File: src/rtl/ni_pkg.sv
// Shared encodings and sizing helpers for the processor<->NoC network interface.
package ni_pkg;

    localparam logic [1:0] T_IDLE = 2'd0;
    localparam logic [1:0] T_HEAD = 2'd1;
    localparam logic [1:0] T_BODY = 2'd2;
    localparam logic [1:0] T_TAIL = 2'd3;

    localparam logic [1:0] R_HEAD = 2'd0;
    localparam logic [1:0] R_BODY = 2'd1;
    localparam logic [1:0] R_TAIL = 2'd2;
    localparam logic [1:0] R_DONE = 2'd3;

    localparam logic [5:0] HDR_TAG_DEF = 6'b101111;
    localparam logic       TAIL_BIT_DEF = 1'b1;

    function automatic int nflit(input int dw, input int fw);
        return dw / fw;
    endfunction

    function automatic int cnt_w(input int n);
        return (n > 1) ? $clog2(n) : 1;
    endfunction

endpackage

File: src/rtl/ni_sync_fifo.sv
// Single-clock FIFO with combinational read of the oldest entry.
module ni_sync_fifo #(
    parameter int WIDTH = 34,
    parameter int DEPTH = 4
) (
    input  logic             clk,
    input  logic             rst,
    input  logic             push_i,
    input  logic [WIDTH-1:0] wdata_i,
    input  logic             pop_i,
    output logic [WIDTH-1:0] rdata_o,
    output logic             full_o,
    output logic             empty_o
);

    localparam int AW = $clog2(DEPTH);

    logic [WIDTH-1:0] mem_q [DEPTH];
    logic [AW-1:0]    wptr_q;
    logic [AW-1:0]    rptr_q;
    logic [AW:0]      cnt_q;
    logic             do_push;
    logic             do_pop;

    assign full_o  = (cnt_q == (AW+1)'(DEPTH));
    assign empty_o = (cnt_q == '0);
    assign do_push = push_i && !full_o;
    assign do_pop  = pop_i && !empty_o;
    assign rdata_o = mem_q[rptr_q];

    always_ff @(posedge clk) begin
        if (do_push) begin
            mem_q[wptr_q] <= wdata_i;
        end
    end

    always_ff @(posedge clk or posedge rst) begin
        if (rst) begin
            wptr_q <= '0;
            rptr_q <= '0;
            cnt_q  <= '0;
        end else begin
            if (do_push) begin
                wptr_q <= wptr_q + AW'(1);
            end
            if (do_pop) begin
                rptr_q <= rptr_q + AW'(1);
            end
            if (do_push && !do_pop) begin
                cnt_q <= cnt_q + (AW+1)'(1);
            end else if (do_pop && !do_push) begin
                cnt_q <= cnt_q - (AW+1)'(1);
            end
        end
    end

endmodule

File: src/rtl/ni_packet_engine.sv
// Full-duplex network interface: TX serialises buffered words into
// HEAD/BODY/TAIL flits, RX reassembles and checks incoming packets.
module ni_packet_engine import ni_pkg::*; #(
    parameter int                        DATA_W   = 32,
    parameter int                        FLIT_W   = 8,
    parameter int                        ADDR_W   = 2,
    parameter logic [FLIT_W-ADDR_W-1:0]  HDR_TAG  = (FLIT_W-ADDR_W)'(HDR_TAG_DEF),
    parameter logic [FLIT_W-1:0]         TAIL     = {FLIT_W{TAIL_BIT_DEF}},
    parameter int                        TX_DEPTH = 4
) (
    input  logic              clk,
    input  logic              rst,
    input  logic [ADDR_W-1:0] dest_add,
    input  logic [DATA_W-1:0] proc_data_in,
    input  logic              proc_valid,
    output logic              proc_ready,
    output logic [DATA_W-1:0] proc_data_out,
    output logic              data_valid,
    input  logic              proc_ready_in,
    input  logic [FLIT_W-1:0] flit_in,
    input  logic              flit_in_valid,
    output logic              ni_ready,
    output logic [FLIT_W-1:0] flit_out,
    output logic              flit_valid,
    input  logic              noc_ready,
    output logic              rx_err
);

    localparam int NFLIT = nflit(DATA_W, FLIT_W);
    localparam int CW    = cnt_w(NFLIT);
    localparam int EW    = ADDR_W + DATA_W;

    logic [EW-1:0]     fifo_rdata;
    logic              fifo_full;
    logic              fifo_empty;
    logic              fifo_pop;
    logic [FLIT_W-1:0] head_flit;
    logic              tx_xfer;

    logic [1:0]        tx_st_q, tx_st_d;
    logic [DATA_W-1:0] tx_word_q, tx_word_d;
    logic [CW-1:0]     tx_cnt_q, tx_cnt_d;
    logic [FLIT_W-1:0] flit_q, flit_d;
    logic              fv_q, fv_d;

    ni_sync_fifo #(
        .WIDTH (EW),
        .DEPTH (TX_DEPTH)
    ) u_tx_fifo (
        .clk     (clk),
        .rst     (rst),
        .push_i  (proc_valid),
        .wdata_i ({dest_add, proc_data_in}),
        .pop_i   (fifo_pop),
        .rdata_o (fifo_rdata),
        .full_o  (fifo_full),
        .empty_o (fifo_empty)
    );

    assign proc_ready = !fifo_full;
    assign head_flit  = {HDR_TAG, fifo_rdata[EW-1 -: ADDR_W]};
    assign tx_xfer    = fv_q && noc_ready;
    assign flit_out   = flit_q;
    assign flit_valid = fv_q;

    always_comb begin
        tx_st_d   = tx_st_q;
        tx_word_d = tx_word_q;
        tx_cnt_d  = tx_cnt_q;
        flit_d    = flit_q;
        fv_d      = fv_q;
        fifo_pop  = 1'b0;
        unique case (tx_st_q)
            T_IDLE: begin
                if (!fifo_empty) begin
                    fifo_pop  = 1'b1;
                    flit_d    = head_flit;
                    fv_d      = 1'b1;
                    tx_word_d = fifo_rdata[DATA_W-1:0];
                    tx_st_d   = T_HEAD;
                end
            end
            T_HEAD: begin
                if (tx_xfer) begin
                    flit_d    = tx_word_q[DATA_W-1 -: FLIT_W];
                    tx_word_d = tx_word_q << FLIT_W;
                    tx_cnt_d  = '0;
                    tx_st_d   = T_BODY;
                end
            end
            T_BODY: begin
                if (tx_xfer) begin
                    if (tx_cnt_q == CW'(NFLIT - 1)) begin
                        flit_d   = TAIL;
                        tx_cnt_d = '0;
                        tx_st_d  = T_TAIL;
                    end else begin
                        flit_d    = tx_word_q[DATA_W-1 -: FLIT_W];
                        tx_word_d = tx_word_q << FLIT_W;
                        tx_cnt_d  = tx_cnt_q + CW'(1);
                    end
                end
            end
            T_TAIL: begin
                // back-to-back packets: next head replaces the tail directly
                if (tx_xfer) begin
                    if (!fifo_empty) begin
                        fifo_pop  = 1'b1;
                        flit_d    = head_flit;
                        tx_word_d = fifo_rdata[DATA_W-1:0];
                        tx_st_d   = T_HEAD;
                    end else begin
                        fv_d    = 1'b0;
                        tx_st_d = T_IDLE;
                    end
                end
            end
            default: tx_st_d = T_IDLE;
        endcase
    end

    always_ff @(posedge clk or posedge rst) begin
        if (rst) begin
            tx_st_q   <= T_IDLE;
            tx_word_q <= '0;
            tx_cnt_q  <= '0;
            flit_q    <= '0;
            fv_q      <= 1'b0;
        end else begin
            tx_st_q   <= tx_st_d;
            tx_word_q <= tx_word_d;
            tx_cnt_q  <= tx_cnt_d;
            flit_q    <= flit_d;
            fv_q      <= fv_d;
        end
    end

    logic [1:0]        rx_st_q, rx_st_d;
    logic [DATA_W-1:0] rx_word_q, rx_word_d;
    logic [CW-1:0]     rx_cnt_q, rx_cnt_d;
    logic [DATA_W-1:0] dout_q, dout_d;
    logic              dv_q, dv_d;
    logic              err_q, err_d;
    logic              rx_xfer;

    assign ni_ready      = (rx_st_q != R_DONE);
    assign rx_xfer       = flit_in_valid && ni_ready;
    assign proc_data_out = dout_q;
    assign data_valid    = dv_q;
    assign rx_err        = err_q;

    always_comb begin
        rx_st_d   = rx_st_q;
        rx_word_d = rx_word_q;
        rx_cnt_d  = rx_cnt_q;
        dout_d    = dout_q;
        dv_d      = dv_q;
        err_d     = 1'b0;
        unique case (rx_st_q)
            R_HEAD: begin
                if (rx_xfer) begin
                    if (flit_in[FLIT_W-1:ADDR_W] != HDR_TAG) begin
                        err_d = 1'b1;
                    end else begin
                        rx_cnt_d = '0;
                        rx_st_d  = R_BODY;
                    end
                end
            end
            R_BODY: begin
                if (rx_xfer) begin
                    rx_word_d = (rx_word_q << FLIT_W) | DATA_W'(flit_in);
                    if (rx_cnt_q == CW'(NFLIT - 1)) begin
                        rx_st_d = R_TAIL;
                    end else begin
                        rx_cnt_d = rx_cnt_q + CW'(1);
                    end
                end
            end
            R_TAIL: begin
                if (rx_xfer) begin
                    if (flit_in == TAIL) begin
                        dout_d  = rx_word_q;
                        dv_d    = 1'b1;
                        rx_st_d = R_DONE;
                    end else begin
                        err_d   = 1'b1;
                        rx_st_d = R_HEAD;
                    end
                end
            end
            R_DONE: begin
                if (proc_ready_in) begin
                    dv_d    = 1'b0;
                    rx_st_d = R_HEAD;
                end
            end
            default: rx_st_d = R_HEAD;
        endcase
    end

    always_ff @(posedge clk or posedge rst) begin
        if (rst) begin
            rx_st_q   <= R_HEAD;
            rx_word_q <= '0;
            rx_cnt_q  <= '0;
            dout_q    <= '0;
            dv_q      <= 1'b0;
            err_q     <= 1'b0;
        end else begin
            rx_st_q   <= rx_st_d;
            rx_word_q <= rx_word_d;
            rx_cnt_q  <= rx_cnt_d;
            dout_q    <= dout_d;
            dv_q      <= dv_d;
            err_q     <= err_d;
        end
    end

endmodule
File: config.mk
export PLATFORM = ihp-sg13g2
export DESIGN_NAME = ni_packet_engine
export DESIGN_NICKNAME = d
export VERILOG_FILES = /design/src/rtl/ni_pkg.sv /design/src/rtl/ni_sync_fifo.sv /design/src/rtl/ni_packet_engine.sv
export SDC_FILE = /design/constraint.sdc
export NUM_CORES = 1
export LEC_CHECK = 0
export ABC_AREA = 1
export BUFFER_PORTS_ARGS = -buffer_cell sg13g2_buf_2
export CORE_MARGIN = 20
export CORE_UTILIZATION = 53
export DETAILED_ROUTE_END_ITERATION = 8
export PLACE_DENSITY = 0.85
export SYNTH_ARGS = -nofsm -noshare
export SYNTH_HDL_FRONTEND = slang
export SYNTH_SLANG_ARGS = --single-unit
File: constraint.sdc
create_clock -name clk -period 2.2 [get_ports clk]
set_input_delay 0.11 -clock clk [delete_from_list [all_inputs] [get_ports clk]]
set_output_delay 0.11 -clock clk [all_outputs]
set_load 0.01 [all_outputs]
# Word level (Yosys, flattened, before mapping)
# Memories as Yosys holds them, arrays and structs flattened.
# Cells that the tools add are included.
# totals
romBits	0
output_inout_bits	45
regBits	122
ram_bits	136
latchBits	0
memories	1
# mem_list
memory	words	word_bits	rd	rd_clocked_by_memory_dff	write_ports	line	text
u_tx_fifo.mem_q	4	34	1	0	1	ni_sync_fifo.sv:18	logic [WIDTH-1:0] mem_q [DEPTH];
# classes
n_reduce_logical	28
order_cmp	0
multipliers	0
eq_ne	27
muxes	56
addsub	6
bitwise_logic	1
shift	0
n_div	0
# op_table
operator	count
32-bit 2-to-1 mux	5
32-bit one-hot mux with 4 select lines	1
8-bit 2-to-1 mux	5
2-bit 2-to-1 mux	19
2-bit != test (second input constant)	16
32-bit by 8-bit bitwise OR with 32-bit output	1
8-bit one-hot mux with 4 select lines	1
2-bit one-hot mux with 4 select lines	2
1-bit 2-to-1 mux	15
2-bit equality test (second input constant)	6
4-bit AND reduction	3
5-bit AND reduction	2
2-bit nonzero test	5
3-bit AND reduction	3
2-bit by 1-bit adder with 2-bit output (second input constant)	4
8-bit equality test (second input constant)	1
1-bit one-hot mux with 2 select lines	4
2-bit one-hot mux with 2 select lines	2
1-bit logical AND	6
3-bit 2-to-1 mux	2
6-bit != test (second input constant)	1
6-bit AND reduction	1
2-bit by 1-bit equality test with 1-bit output (second input constant)	2
1-bit logical NOT	4
6 further kinds	7

# Logic depth before layout (Yosys ltp)
# Gate-level depths: netlist of the first run.
# depth
depth_word	8
ltp_mapped	10

# Hierarchy
# A second synthesis of the first run with hierarchy kept.
# hier_totals
cells_unflattened	1263
area_unflattened_um2	21212.5
# by_module_without_submodules
mod	n_inst	area_per_inst_um2	cells_per_inst	seq_area_each_um2
ni_sync_fifo	1	12062.7	719	7005.4
ni_packet_engine	1	9149.8	544	5633.7

# Least setup slack after synthesis of the first run
# OpenSTA, ideal clock, no wires.
# synth_timing
path_type	register to register
start	reg tx_st_q[1]
end	reg tx_word_q[10]
path_stages_with_launch	9
arrival_time_ps	869
setup_ps	124
setup_slack_ps	1207
t_required_ps	2076
path_cell_list	dfrbpq_1 > xnor2_1 > buf_2 > a21oi_2 > nand2_2 > buf_8 > buf_8 > a21oi_1 > a21oi_1
# synth_between
elab_chain_len	3
word_cells_on_any_way	10
cone_classes	7 x eq/ne; 1 x mux; 2 x reduce/logical
# synth_lines
item	line	text
start, declared	ni_packet_engine.sv:40	logic [1:0] tx_st_q, tx_st_d;
start signal, assigned	ni_packet_engine.sv:130	tx_st_q <= tx_st_d;
2-bit equality test or 2-bit by 1-bit equality test with 1-bit output (tied branches)	ni_packet_engine.sv:73	unique case (tx_st_q)
2-bit != test (no source line)	-	
4-bit AND reduction (no source line)	-	
end signal, assigned	ni_packet_engine.sv:131	tx_word_q <= tx_word_d;
end, declared	ni_packet_engine.sv:41	logic [DATA_W-1:0] tx_word_q, tx_word_d;
# Parallel ways exist; a longest one is shown, timed or not.
# A chain may end at the register's enable or synchronous reset.

# Worst setup path in the final report of the first run
# layout_timing
start	reg tx_st_q[1]
end	reg tx_word_q[1]
# The elaborated chain is that of the path after synthesis.

==> impl_metrics.csv, run 1 <==
group,metric,value,unit
critical_path,crit_path_start_kind,"register",
power,power_density,730.2,nW/µm²
global_route,grt_overflow,0,
power,clock_power_share,0.238,
critical_path,r2r_end,"tx_word_q[1]",
final_layout,fin_nets,1667,
cts,cts_tree,"built",
sta,worst_slew_pin_slew,351.9,ps
cts,clk_pin_slew_worst_paths,30,ps
sta,fin_crit_sh,0.7210,
cts,cts.sinks,258,
place,gp_congestion,0.5028,
die,io-pin-count,93,
power,p_int,0.01346,W
die,dieWidth,240.8,µm
power,combPwrFrac,0.237,
global_route,grt_use_total,0.08681,
logic_synthesis,synth.avg_cell_area,16.60,µm²
global_route,antenna_found_initial,0,
sta,tns,0,ps
cts,clk_path_buf_depth,3,
critical_path,path_class,"register to register",
logic_synthesis,synth.distinct_cells,27,
hold_path,hold_end,"u_tx_fifo.mem_q[3][9]",
routing,routedWlPerCell,23.42,µm
sta,setup_violations,0,
routing,drt_wl_total,38050,µm
run_status,status,"complete, no violations",
sta,rsz0062_at_grt,"no",
job,max-cap-violations,0,
sta,fin_crit,1586,ps
hold_path,hp-class,"input port to register",
critical_path,arrival,1750,ps
final_layout,fillCellCount,1866,
cts,cts_resized,0,
logic_synthesis,syn-instance-count,1288,
logic_synthesis,syn-cell-area,21380,µm²
power,p_sw,0.004970,W
power,peakVddDrop,0.01932,V
routing,vias,9409,
global_route,grt_pass1_vias,9517,
sta,clock_skew,8.004,ps
cts,clockRootBuffer,"buf_8",
die,std_cell_rows,52,
final_layout,drive_gt1_frac,0.1028,
final_layout,design_area,25240,µm²
cts,post-cts-setup-buffers,0,
global_route,grt_max_degree,9,
die,tapCellCount,0,
routing,wl_metal3,16290,µm
place,io_buffers,92,
routing,viasPerCell,5.790,
critical_path,reg2reg_depth,8,
logic_synthesis,synth_top_area_frac,0.5912,
routing,drc_errors,0,
logic_synthesis,synth_common_cells,"323 x o21ai_1, 263 x nand2_1, 258 x dfrbpq_1",
die,die_area,58000,µm²
logic_synthesis,synthTopCellsByArea,"dfrbpq_1 59%, o21ai_1 14%, nand2_1 8.9%, a21oi_1 4.3%, inv_1 3.4%",
routing,drt-pass1-iter-count,4,
routing,wl_metal2,20350,µm
die,die_y,240.8,µm
cts,htreeDepth,3,
critical_path,critical_path_peak_fanout,8,
cts,cts_made_buffers,42,
power,power.leakage,1066,nW
logic_synthesis,synth.most_common_cell,"o21ai_1",
hold_path,min_path_cells,3,
logic_synthesis,ys_ff_latch,258,
sta,drv_fanout,0,
global_route,grt_pass1_wl,61220,µm
logic_synthesis,synthFlopType,"dfrbpq_1",
sta,hold_viol,0,
routing,drtIter0Drc,605,
logic_synthesis,yosysSeqAreaShare,0.5912,
logic_synthesis,synth_area_leader_cell,"dfrbpq_1",
power,swShare,0.2697,
critical_path,critPathRequiredTime,2370,ps
sta,fmax,630.4,MHz
final_layout,area_growth,18.08,%
logic_synthesis,yosysWarningCount,1,
place,placed_area,23040,µm²
routing,ant_nets,0,
die,core,39440,µm²
cts,insertion_delay,300,ps
sta,slew_viol_final,0,
sta,relSlewSlack,0.8596,
critical_path,crit_path_end_kind,"register",
die,initial_core_util,0.5421,
critical_path,rrSetupSlack,610,ps
power,p_seq_frac,0.525,
hold_path,min-delay-start,"proc_data_in[9]",
routing,dr_wl_metal4,1389,µm
place,dpl.hpwl,28070,µm
critical_path,r2r_start,"tx_st_q[1]",
final_layout,diodes,0,
## cell type report
class | instances | area (µm²) | share of cell area
tie | 136 | 987.0 | 0.03910
timing repair buffer | 237 | 1967 | 0.07792
multi-input combinational | 804 | 6788 | 0.2689
sequential | 258 | 12640 | 0.5007
inverter | 140 | 789.3 | 0.03127
clock buffer | 50 | 2072 | 0.08209
## sequential cells by signal (all words and copies together), names as in the netlist
register          count
proc_data_out        32
data_valid            1
u_tx_fifo.cnt_q       3
tx_cnt_q              2
flit_out              8
u_tx_fifo.rptr_q      2
tx_word_q            32
rx_word_q            32
rx_st_q               2
flit_valid            1
u_tx_fifo.wptr_q      2
u_tx_fifo.mem_q     136
tx_st_q               2
rx_cnt_q              2
rx_err                1
## cells in the final DEF, fill, tap and decap left out, drive strengths merged
cell type,n
nor2,67
nand2,271
inv,140
buf,279
nand2b,3
nand3,20
and3,3
o21ai,323
tiehi,136
nor4,1
nor3,4
a21oi,102
nor2b,3
nand4,1
dfrbpq,258
xnor2,6
dlygate4sd3,8
## power by group through the flow
stage / sequential, W / clock [W] / combinational (W)
floorplan: 0.00951 / 0 / 0.00341
global placement: 0.00965 / 0 / 0.00402
detailed placement: 0.00971 / 0 / 0.00422
CTS: 0.00967 / 0.00443 / 0.00433
global route: 0.00981 / 0.00459 / 0.00495
finish: 0.00967 / 0.00439 / 0.00436
## worst max-delay path by stage
| stage | slack, ps | from | end |
|---|---|---|---|
| 6_report | 610 | tx_st_q[1] | tx_word_q[1] |
| 3_5_place_dp | 630 | tx_st_q[1] | tx_word_q[4] |
| 4_1_cts | 630 | tx_st_q[1] | tx_word_q[1] |
| 3_3_place_gp | 730 | tx_st_q[1] | tx_word_q[1] |
| 5_1_grt | 460 | tx_st_q[1] | tx_word_q[5] |
| 2_1_floorplan | 810 | rst | data_valid |
## timing repair
action                     CTS  global route
hold buffers                 8             0
hold endpoints to repair     8             0
setup endpoints to repair    0             0
## routing by layer
metal   GRT usage  part of all wire  vias up
Metal5          0           0.00050        -
Metal4   0.002477             0.037        3
Metal3     0.1331              0.43      218
Metal2     0.2215              0.53     4255
Metal1          -                 -     4933
## cells by family after synthesis
group | share of synthesized area
DFF | 0.5912
and+or+nand+nor | 0.1328
other | 0.0003395
AOI/OAI and AO/OA | 0.1806
buffers and inverters | 0.09090
xor gates and xnor gates | 0.004074
## stage by stage
stage | setup slack [ps] | utilization | hold WS, ps | total power [W] | instances
detailed placement | 631.3 | 0.5842 | 278.4 | 0.01393 | 1567
finish | 613.8 | 0.6400 | 55.27 | 0.01843 | 1625
CTS | 629.8 | 0.6400 | 28.52 | 0.01843 | 1625
global route | 456.1 | 0.6400 | 20.93 | 0.01936 | 1625
global placement | 734.4 | 0.5842 | 271.3 | 0.01367 | 1567
floorplan | 811.9 | - | 209.4 | 0.01292 | 1423
## critical path: stages, from the launching register on
cell and delay, ps:
dfrbpq_1 230, xnor2_1 240, a21oi_2 200, nand2_2 130, buf_1 190, buf_1 170, buf_1 170, nand2_1 70
o21ai_1 40
Note: power is estimated with default switching activity, not from simulation.
==> inputs of run 2 (changes only) <==
--- a/config.mk
+++ b/config.mk
@@ -5,12 +5,12 @@
 export SDC_FILE = /design/constraint.sdc
 export NUM_CORES = 1
 export LEC_CHECK = 0
-export ABC_AREA = 1
+export ABC_AREA = 0
 export BUFFER_PORTS_ARGS = -buffer_cell sg13g2_buf_2
 export CORE_MARGIN = 20
 export CORE_UTILIZATION = 53
 export DETAILED_ROUTE_END_ITERATION = 8
-export PLACE_DENSITY = 0.85
+export PLACE_DENSITY = 0.86
 export SYNTH_ARGS = -nofsm -noshare
 export SYNTH_HDL_FRONTEND = slang
 export SYNTH_SLANG_ARGS = --single-unit
==> constraint.sdc (replaced) <==
create_clock -name clk -period 1.4 [get_ports clk]
set_input_delay 0.07 -clock clk [delete_from_list [all_inputs] [get_ports clk]]
set_output_delay 0.07 -clock clk [all_outputs]
set_load 0.01 [all_outputs]
==> run 2 against run 1 <==
First-iteration DRC count down 60%. Core utilization up 3.0 points. Design area up 1.1%. Register-to-register slack worse by 510 ps. Clock power up 56%. Largest cell class unchanged. Highest routed layer unchanged.
==> impl_metrics.csv, run 2 <==
group,metric,value,unit
cts,cts_made_buffers,42,
logic_synthesis,syn-cell-area,20780,µm²
critical_path,crit_start,"flit_in[5]",
final_layout,regMostFlops,"u_tx_fifo.mem_q",
final_layout,fin_cells,1119,
cts,cts.sinks,258,
die,io-pin-count,93,
critical_path,crit_path_end_kind,"register",
cts,cts_tree,"built",
critical_path,crit_path_start_kind,"input port",
cts,clockRootBuffer,"buf_8",
routing,routedWlPerCell,29.34,µm
place,io_buffers,92,
sta,fin_crit,1314,ps
critical_path,path_class,"input port to register",
critical_path,critical_path_peak_fanout,8,
logic_synthesis,yosysSeqAreaShare,0.6081,
routing,drt-pass1-iter-count,4,
logic_synthesis,synthFlopType,"dfrbpq_1",
sta,hold_viol,0,
die,initial_core_util,0.5452,
sta,worst_slew_pin_slew,314.3,ps
critical_path,critPathRequiredTime,1580,ps
job,max-cap-violations,0,
routing,wl_metal2,18170,µm
critical_path,arrival,1490,ps
power,peakVddDrop,0.02877,V
routing,drc_errors,0,
place,gp_congestion,0.5215,
logic_synthesis,synth_top_area_frac,0.6081,
power,power_density,1170,nW/µm²
final_layout,diodes,0,
critical_path,r2r_end,"tx_word_q[15]",
final_layout,fin_nets,1161,
logic_synthesis,synth_area_leader_cell,"dfrbpq_1",
routing,drt_wl_total,32830,µm
cts,insertion_delay,310,ps
die,tapCellCount,0,
final_layout,mostFrequentLayoutCells,"257 x dfrbpq_1, 247 x mux2_1, 136 x tiehi, 113 x buf_2, 72 x buf_1",
run_status,status,"complete, no violations",
routing,ant_nets,0,
final_layout,fillCellCount,1570,
global_route,grt_overflow,0,
global_route,grt_max_degree,9,
logic_synthesis,ys_ff_latch,258,
logic_synthesis,synth.avg_cell_area,27.90,µm²
sta,slew_viol_final,0,
die,die_y,238.0,µm
logic_synthesis,syn-instance-count,745,
logic_synthesis,synthTopCellsByArea,"dfrbpq_1 61%, mux2_1 22%, mux4_1 6.2%, buf_8 2.0%, mux2_2 1.2%",
final_layout,drive_gt1_frac,0.1796,
routing,dr_wl_metal4,411,µm
global_route,grt_use_total,0.07664,
final_layout,multi_input_area,7247,µm²
place,dpl.hpwl,24100,µm
final_layout,area_growth,22.82,%
logic_synthesis,synth_common_cells,"258 x dfrbpq_1, 247 x mux2_1, 34 x mux4_1",
place,post-place-cells,1023,
logic_synthesis,synth.distinct_cells,37,
global_route,grt_pass1_vias,7270,
logic_synthesis,yosysWarningCount,1,
routing,vias,6608,
sta,relSlewSlack,0.8747,
die,std_cell_rows,51,
sta,clock_skew,8.575,ps
logic_synthesis,synth.most_common_cell,"dfrbpq_1",
sta,tns,0,ps
critical_path,reg2reg_depth,4,
critical_path,r2r_start,"u_tx_fifo.rptr_q[0]",
die,core,38120,µm²
final_layout,regArea,12640,µm²
sta,drv_fanout,0,
die,dieWidth,238.0,µm
cts,clk_path_buf_depth,3,
global_route,antenna_found_initial,0,
sta,setup_violations,0,
sta,rsz0062_at_grt,"no",
final_layout,largest_register_ffs,136,
sta,fmax,761.1,MHz
cts,htreeDepth,3,
global_route,grt_pass1_wl,51720,µm
power,power.leakage,1018,nW
routing,wl_metal3,14210,µm
routing,drtIter0Drc,244,
sta,fin_crit_sh,0.9385,
routing,viasPerCell,5.905,
final_layout,mostFrequentLayoutCell,"dfrbpq_1",
hold_path,hp-class,"input port to asynchronous set/reset pin",
critical_path,rrSetupSlack,100,ps
cts,clk_pin_slew_worst_paths,20,ps
die,die_area,56660,µm²
==> run 2: changes by cell type after synthesis, moves of 7 or more <==
cell     change
mux2_2      +13
and2_1      +13
nand2_2      -7
buf_1        -7
inv_1      -119
mux4_1      +34
buf_8        -8
nor2_1      -54
nand2_1    -248
nand3_1     -14
buf_2       -23
a21oi_1     -91
o21ai_1    -301
mux2_1     +247
==> run 2: worst max-delay path, cell delays in order <==
cell and delay (ps):
dlygate4sd3_1 360, buf_2 90, nand4_1 180, nor3_1 210, and2_2 210, buf_2 180
mux2_1 190
==> run 2: layout make-up <==
cell class              count  area share
repair buffers            241     0.09780
tie cells                 136     0.03867
inverters                  15    0.003270
clock buffers              50     0.08117
flip-flops and latches    258      0.4952
multi-input cells         419      0.2839
==> run 2: what timing repair did <==
action / in CTS / in global routing
hold buffers: 43 / 0
endpoints found under the setup margin: 0 / 111
gates resized for setup: 0 / 10
endpoints found under the hold margin: 145 / 0
setup buffers: 0 / 3
==> run 2: kinds of logic after synthesis <==
logic type | Yosys count | synth area share
multiplexers | 294 | 0.2904
buffers and inverters | 67 | 0.04295
flip-flops | 258 | 0.6081
other | 1 | 0.0003492
XOR/XNOR | 7 | 0.004889
AO/OA/AOI/OAI | 42 | 0.02016
AND/OR/NAND/NOR | 76 | 0.03309
==> run 2: worst max-delay path by stage <==
stage	to	cells past startpoint
CTS	tx_word_q[5]	6
finish	proc_data_out[4]	7
floorplan	data_valid	1
global route	proc_data_out[8]	7
detailed placement	tx_word_q[6]	6
global placement	u_tx_fifo.mem_q[3][14]	6
==> run 2: metrics by stage <==
step	worst slack, ps	hold WS (ps)	area (µm²)	utilization	total power, W
after floorplan	51.90	185.3	21770	-	0.02134
after global placement	110.3	271.0	22690	0.5952	0.02261
after detailed placement	36.40	276.5	22700	0.5954	0.02290
after CTS	11.28	12.16	25470	0.6681	0.02994
after global routing	18.60	8.485	25530	0.6696	0.03099
final	86.16	31.26	25530	0.6696	0.02986
==> run 2: report_power, final <==
part	switching (W)	internal (W)	total (W)
Clock	0.00217	0.00470	0.00687
Combinational	0.00264	0.00464	0.00728
Sequential	0.00131	0.0144	0.0157
Total	0.00611	0.0237	0.0299
==> run 2: routing by layer <==
metal | track usage | share of wire
Metal5 | 0 | 0.0011
Metal4 | 0 | 0.013
Metal3 | 0.1204 | 0.43
Metal2 | 0.1941 | 0.55
==> inputs of run 3 (changes only) <==
--- a/config.mk
+++ b/config.mk
@@ -8,9 +8,10 @@
 export ABC_AREA = 0
 export BUFFER_PORTS_ARGS = -buffer_cell sg13g2_buf_2
 export CORE_MARGIN = 20
-export CORE_UTILIZATION = 53
+export CORE_UTILIZATION = 30
 export DETAILED_ROUTE_END_ITERATION = 8
-export PLACE_DENSITY = 0.86
+export PLACE_DENSITY = 0.56
 export SYNTH_ARGS = -nofsm -noshare
 export SYNTH_HDL_FRONTEND = slang
+export SYNTH_HIERARCHICAL = 1
 export SYNTH_SLANG_ARGS = --single-unit
==> run 3 against run 2 <==
Core utilization down 30 points. Die area up 66%. Clock power up 2%. Setup slack better by 17 ps. Routed wire length up 4.8%. Largest cell class unchanged.
==> impl_metrics.csv, run 3 <==
group,metric,value,unit
run_status,status,"complete, no violations",
cts,cts_tree,"built",
critical_path,r2r_start,"u_tx_fifo/cnt_q[1]",
job,max-cap-violations,0,
die,core,69360,µm²
global_route,antenna_found_initial,0,
global_route,grt_overflow,0,
cts,htreeDepth,3,
critical_path,crit_start,"u_tx_fifo/cnt_q[1]",
hold_path,hp-class,"input port to asynchronous set/reset pin",
global_route,grt_max_degree,9,
routing,viasPerCell,5.775,
logic_synthesis,synthTopCellsByArea,"dfrbpq_1 59%, mux2_1 22%, mux4_1 6.1%, buf_16 3.6%, mux2_2 0.84%",
logic_synthesis,yosysWarningCount,4,
final_layout,largest_register_ffs,136,
logic_synthesis,synth_common_cells,"258 x dfrbpq_1, 256 x mux2_1, 34 x mux4_1",
power,p_sw,0.005441,W
final_layout,fillCellCount,4175,
cts,cts.sinks,258,
logic_synthesis,synthFlopType,"dfrbpq_1",
sta,fin_crit,1296,ps
place,io_buffers,92,
final_layout,regMostFlops,"u_tx_fifo/mem_q",
sta,whs,51.87,ps
critical_path,crit_path_end,"u_tx_fifo/mem_q[0][10]",
sta,drv_fanout,0,
final_layout,mostFrequentLayoutCells,"258 x dfrbpq_1, 256 x mux2_1, 136 x tiehi, 123 x buf_2, 60 x buf_1",
critical_path,arrival,1480,ps
die,die_y,306.3,µm
die,dieWidth,306.3,µm
final_layout,fin_cells,1127,
logic_synthesis,synth.avg_cell_area,28.37,µm²
logic_synthesis,synthMuxAreaShare,0.2877,
critical_path,r2r_end,"u_tx_fifo/mem_q[0][10]",
final_layout,multi_input_area,7327,µm²
global_route,grt_pass1_vias,7382,
sta,fin_crit_sh,0.9261,
sta,clock_skew,8.151,ps
logic_synthesis,synthXorXnorAreaFrac,0.004094,
logic_synthesis,synthSimpleGateAreaFrac,0.03582,
power,clock_power_share,0.254,
sta,slew_viol_final,0,
routing,routedWlPerCell,30.52,µm
routing,vias,6508,
cts,clockRootBuffer,"buf_8",
place,pre_cts_ws,48.34,ps
final_layout,mostFrequentLayoutCell,"dfrbpq_1",
final_layout,area_growth,20.96,%
place,gp_congestion,0.4786,
sta,fmax,771.3,MHz
logic_synthesis,syn-instance-count,750,
critical_path,rrSetupSlack,100,ps
final_layout,drive_gt1_frac,0.1872,
power,p_seq_frac,0.527,
power,peakVddDrop,0.01334,V
logic_synthesis,synth_comb_area_leader,"multiplexers",
routing,ant_nets,0,
global_route,grt_use_total,0.04844,
final_layout,diodes,0,
place,dpl.hpwl,25460,µm
logic_synthesis,synth-compound-area-share,0.01620,
sta,relSlewSlack,0.8302,
final_layout,regArea,12640,µm²
cts,insertion_delay,300,ps
routing,drc_errors,0,
power,power_density,1074,nW/µm²
power,combPwrFrac,0.219,
logic_synthesis,synth_top_area_frac,0.5941,
die,initial_core_util,0.3067,
logic_synthesis,yosysSeqAreaShare,0.5941,
sta,hold_viol,0,
power,swShare,0.1969,
routing,drtIter0Drc,193,
critical_path,crit_path_start_kind,"register",
logic_synthesis,syn-cell-area,21270,µm²
routing,drt_wl_total,34400,µm
logic_synthesis,ys_ff_latch,258,
power,p_int,0.02220,W
cts,clk_path_buf_depth,3,
logic_synthesis,synth.most_common_cell,"dfrbpq_1",
power,power.leakage,2921,nW
power,p_total,0.02764,W
logic_synthesis,synth.distinct_cells,36,
die,die_area,93820,µm²
die,io-pin-count,93,
final_layout,fin_nets,1169,
cts,cts_made_buffers,42,
sta,setup_ws,103.5,ps
critical_path,critPathRequiredTime,1580,ps
logic_synthesis,synth_area_leader_cell,"dfrbpq_1",
global_route,grt_pass1_wl,52910,µm
critical_path,path_class,"register to register",
critical_path,crit_path_end_kind,"register",
sta,tns,0,ps
critical_path,reg2reg_depth,7,
die,std_cell_rows,69,
routing,drt-pass1-iter-count,4,
sta,setup_violations,0,
sta,rsz0062_at_grt,"no",
critical_path,critical_path_peak_fanout,8,
place,post-place-cells,1026,
die,tapCellCount,0,
sta,worst_slew_pin_slew,425.8,ps
cts,clk_pin_slew_worst_paths,30,ps
-- run 3: final cells by class --
type                            count  share of cell area
Multi-Input combinational cell    420              0.2847
Inverter                           19            0.004795
Clock buffer                       50             0.08052
Tie cell                          136             0.03836
Sequential cell                   258              0.4912
Timing Repair Buffer              244              0.1004
-- run 3: logic make-up (layout without fill, tap and decap cells) --
group	Yosys count	count (layout)
xor+xnor	6	6
mux	299	299
simple gates	80	80
flops	258	258
other cells	1	136
buf+inv	71	313
compound gates	35	35
-- run 3: what timing repair did --
item / 4_1_cts / 5_1_grt
endpoints found under the hold margin: 148 / 0
gates resized for setup: 0 / 8
setup buffers: 0 / 5
hold buffers: 46 / 0
setup endpoints to repair: 0 / 76
-- run 3: power groups by stage --
stage	Clock [W]	Sequential [W]	Combinational [W]
final	0.00701	0.0146	0.00607
after global routing	0.00739	0.0148	0.00660
after CTS	0.00710	0.0146	0.00613
after detailed placement	0	0.0147	0.00601
after global placement	0	0.0147	0.00596
after floorplan	0	0.0143	0.00523
-- run 3: how the worst min path moves through the flow --
stage	to	cells after the start	from
3_5_place_dp	rx_err	3	flit_in_valid
6_report	rx_word_q[20]	2	rst
5_1_grt	rx_word_q[20]	2	rst
3_3_place_gp	rx_err	3	flit_in_valid
2_1_floorplan	rx_err	2	flit_in_valid
4_1_cts	rx_word_q[20]	2	rst
-- run 3: routing by layer --
layer	GRT usage	part of all wire	wire (µm)
Metal2	0.1129	0.52	17850
Metal3	0.08365	0.48	16410
Metal4	0	0.0037	127
Metal5	0	0.00038	13
-- run 3: critical path, stage by stage (launching register included) --
cell and delay [ps]:
dfrbpq_1 180, buf_1 140, nor3_2 260, nor4_2 90, buf_2 110, buf_8 100, buf_2 150, mux2_1 160
-- run 3: through the flow --
stage	area, µm²	utilization
finish	25730	0.3710
global route	25730	0.3710
CTS	25660	0.3700
detailed placement	22840	0.3293
global placement	22840	0.3293
floorplan	22260	-
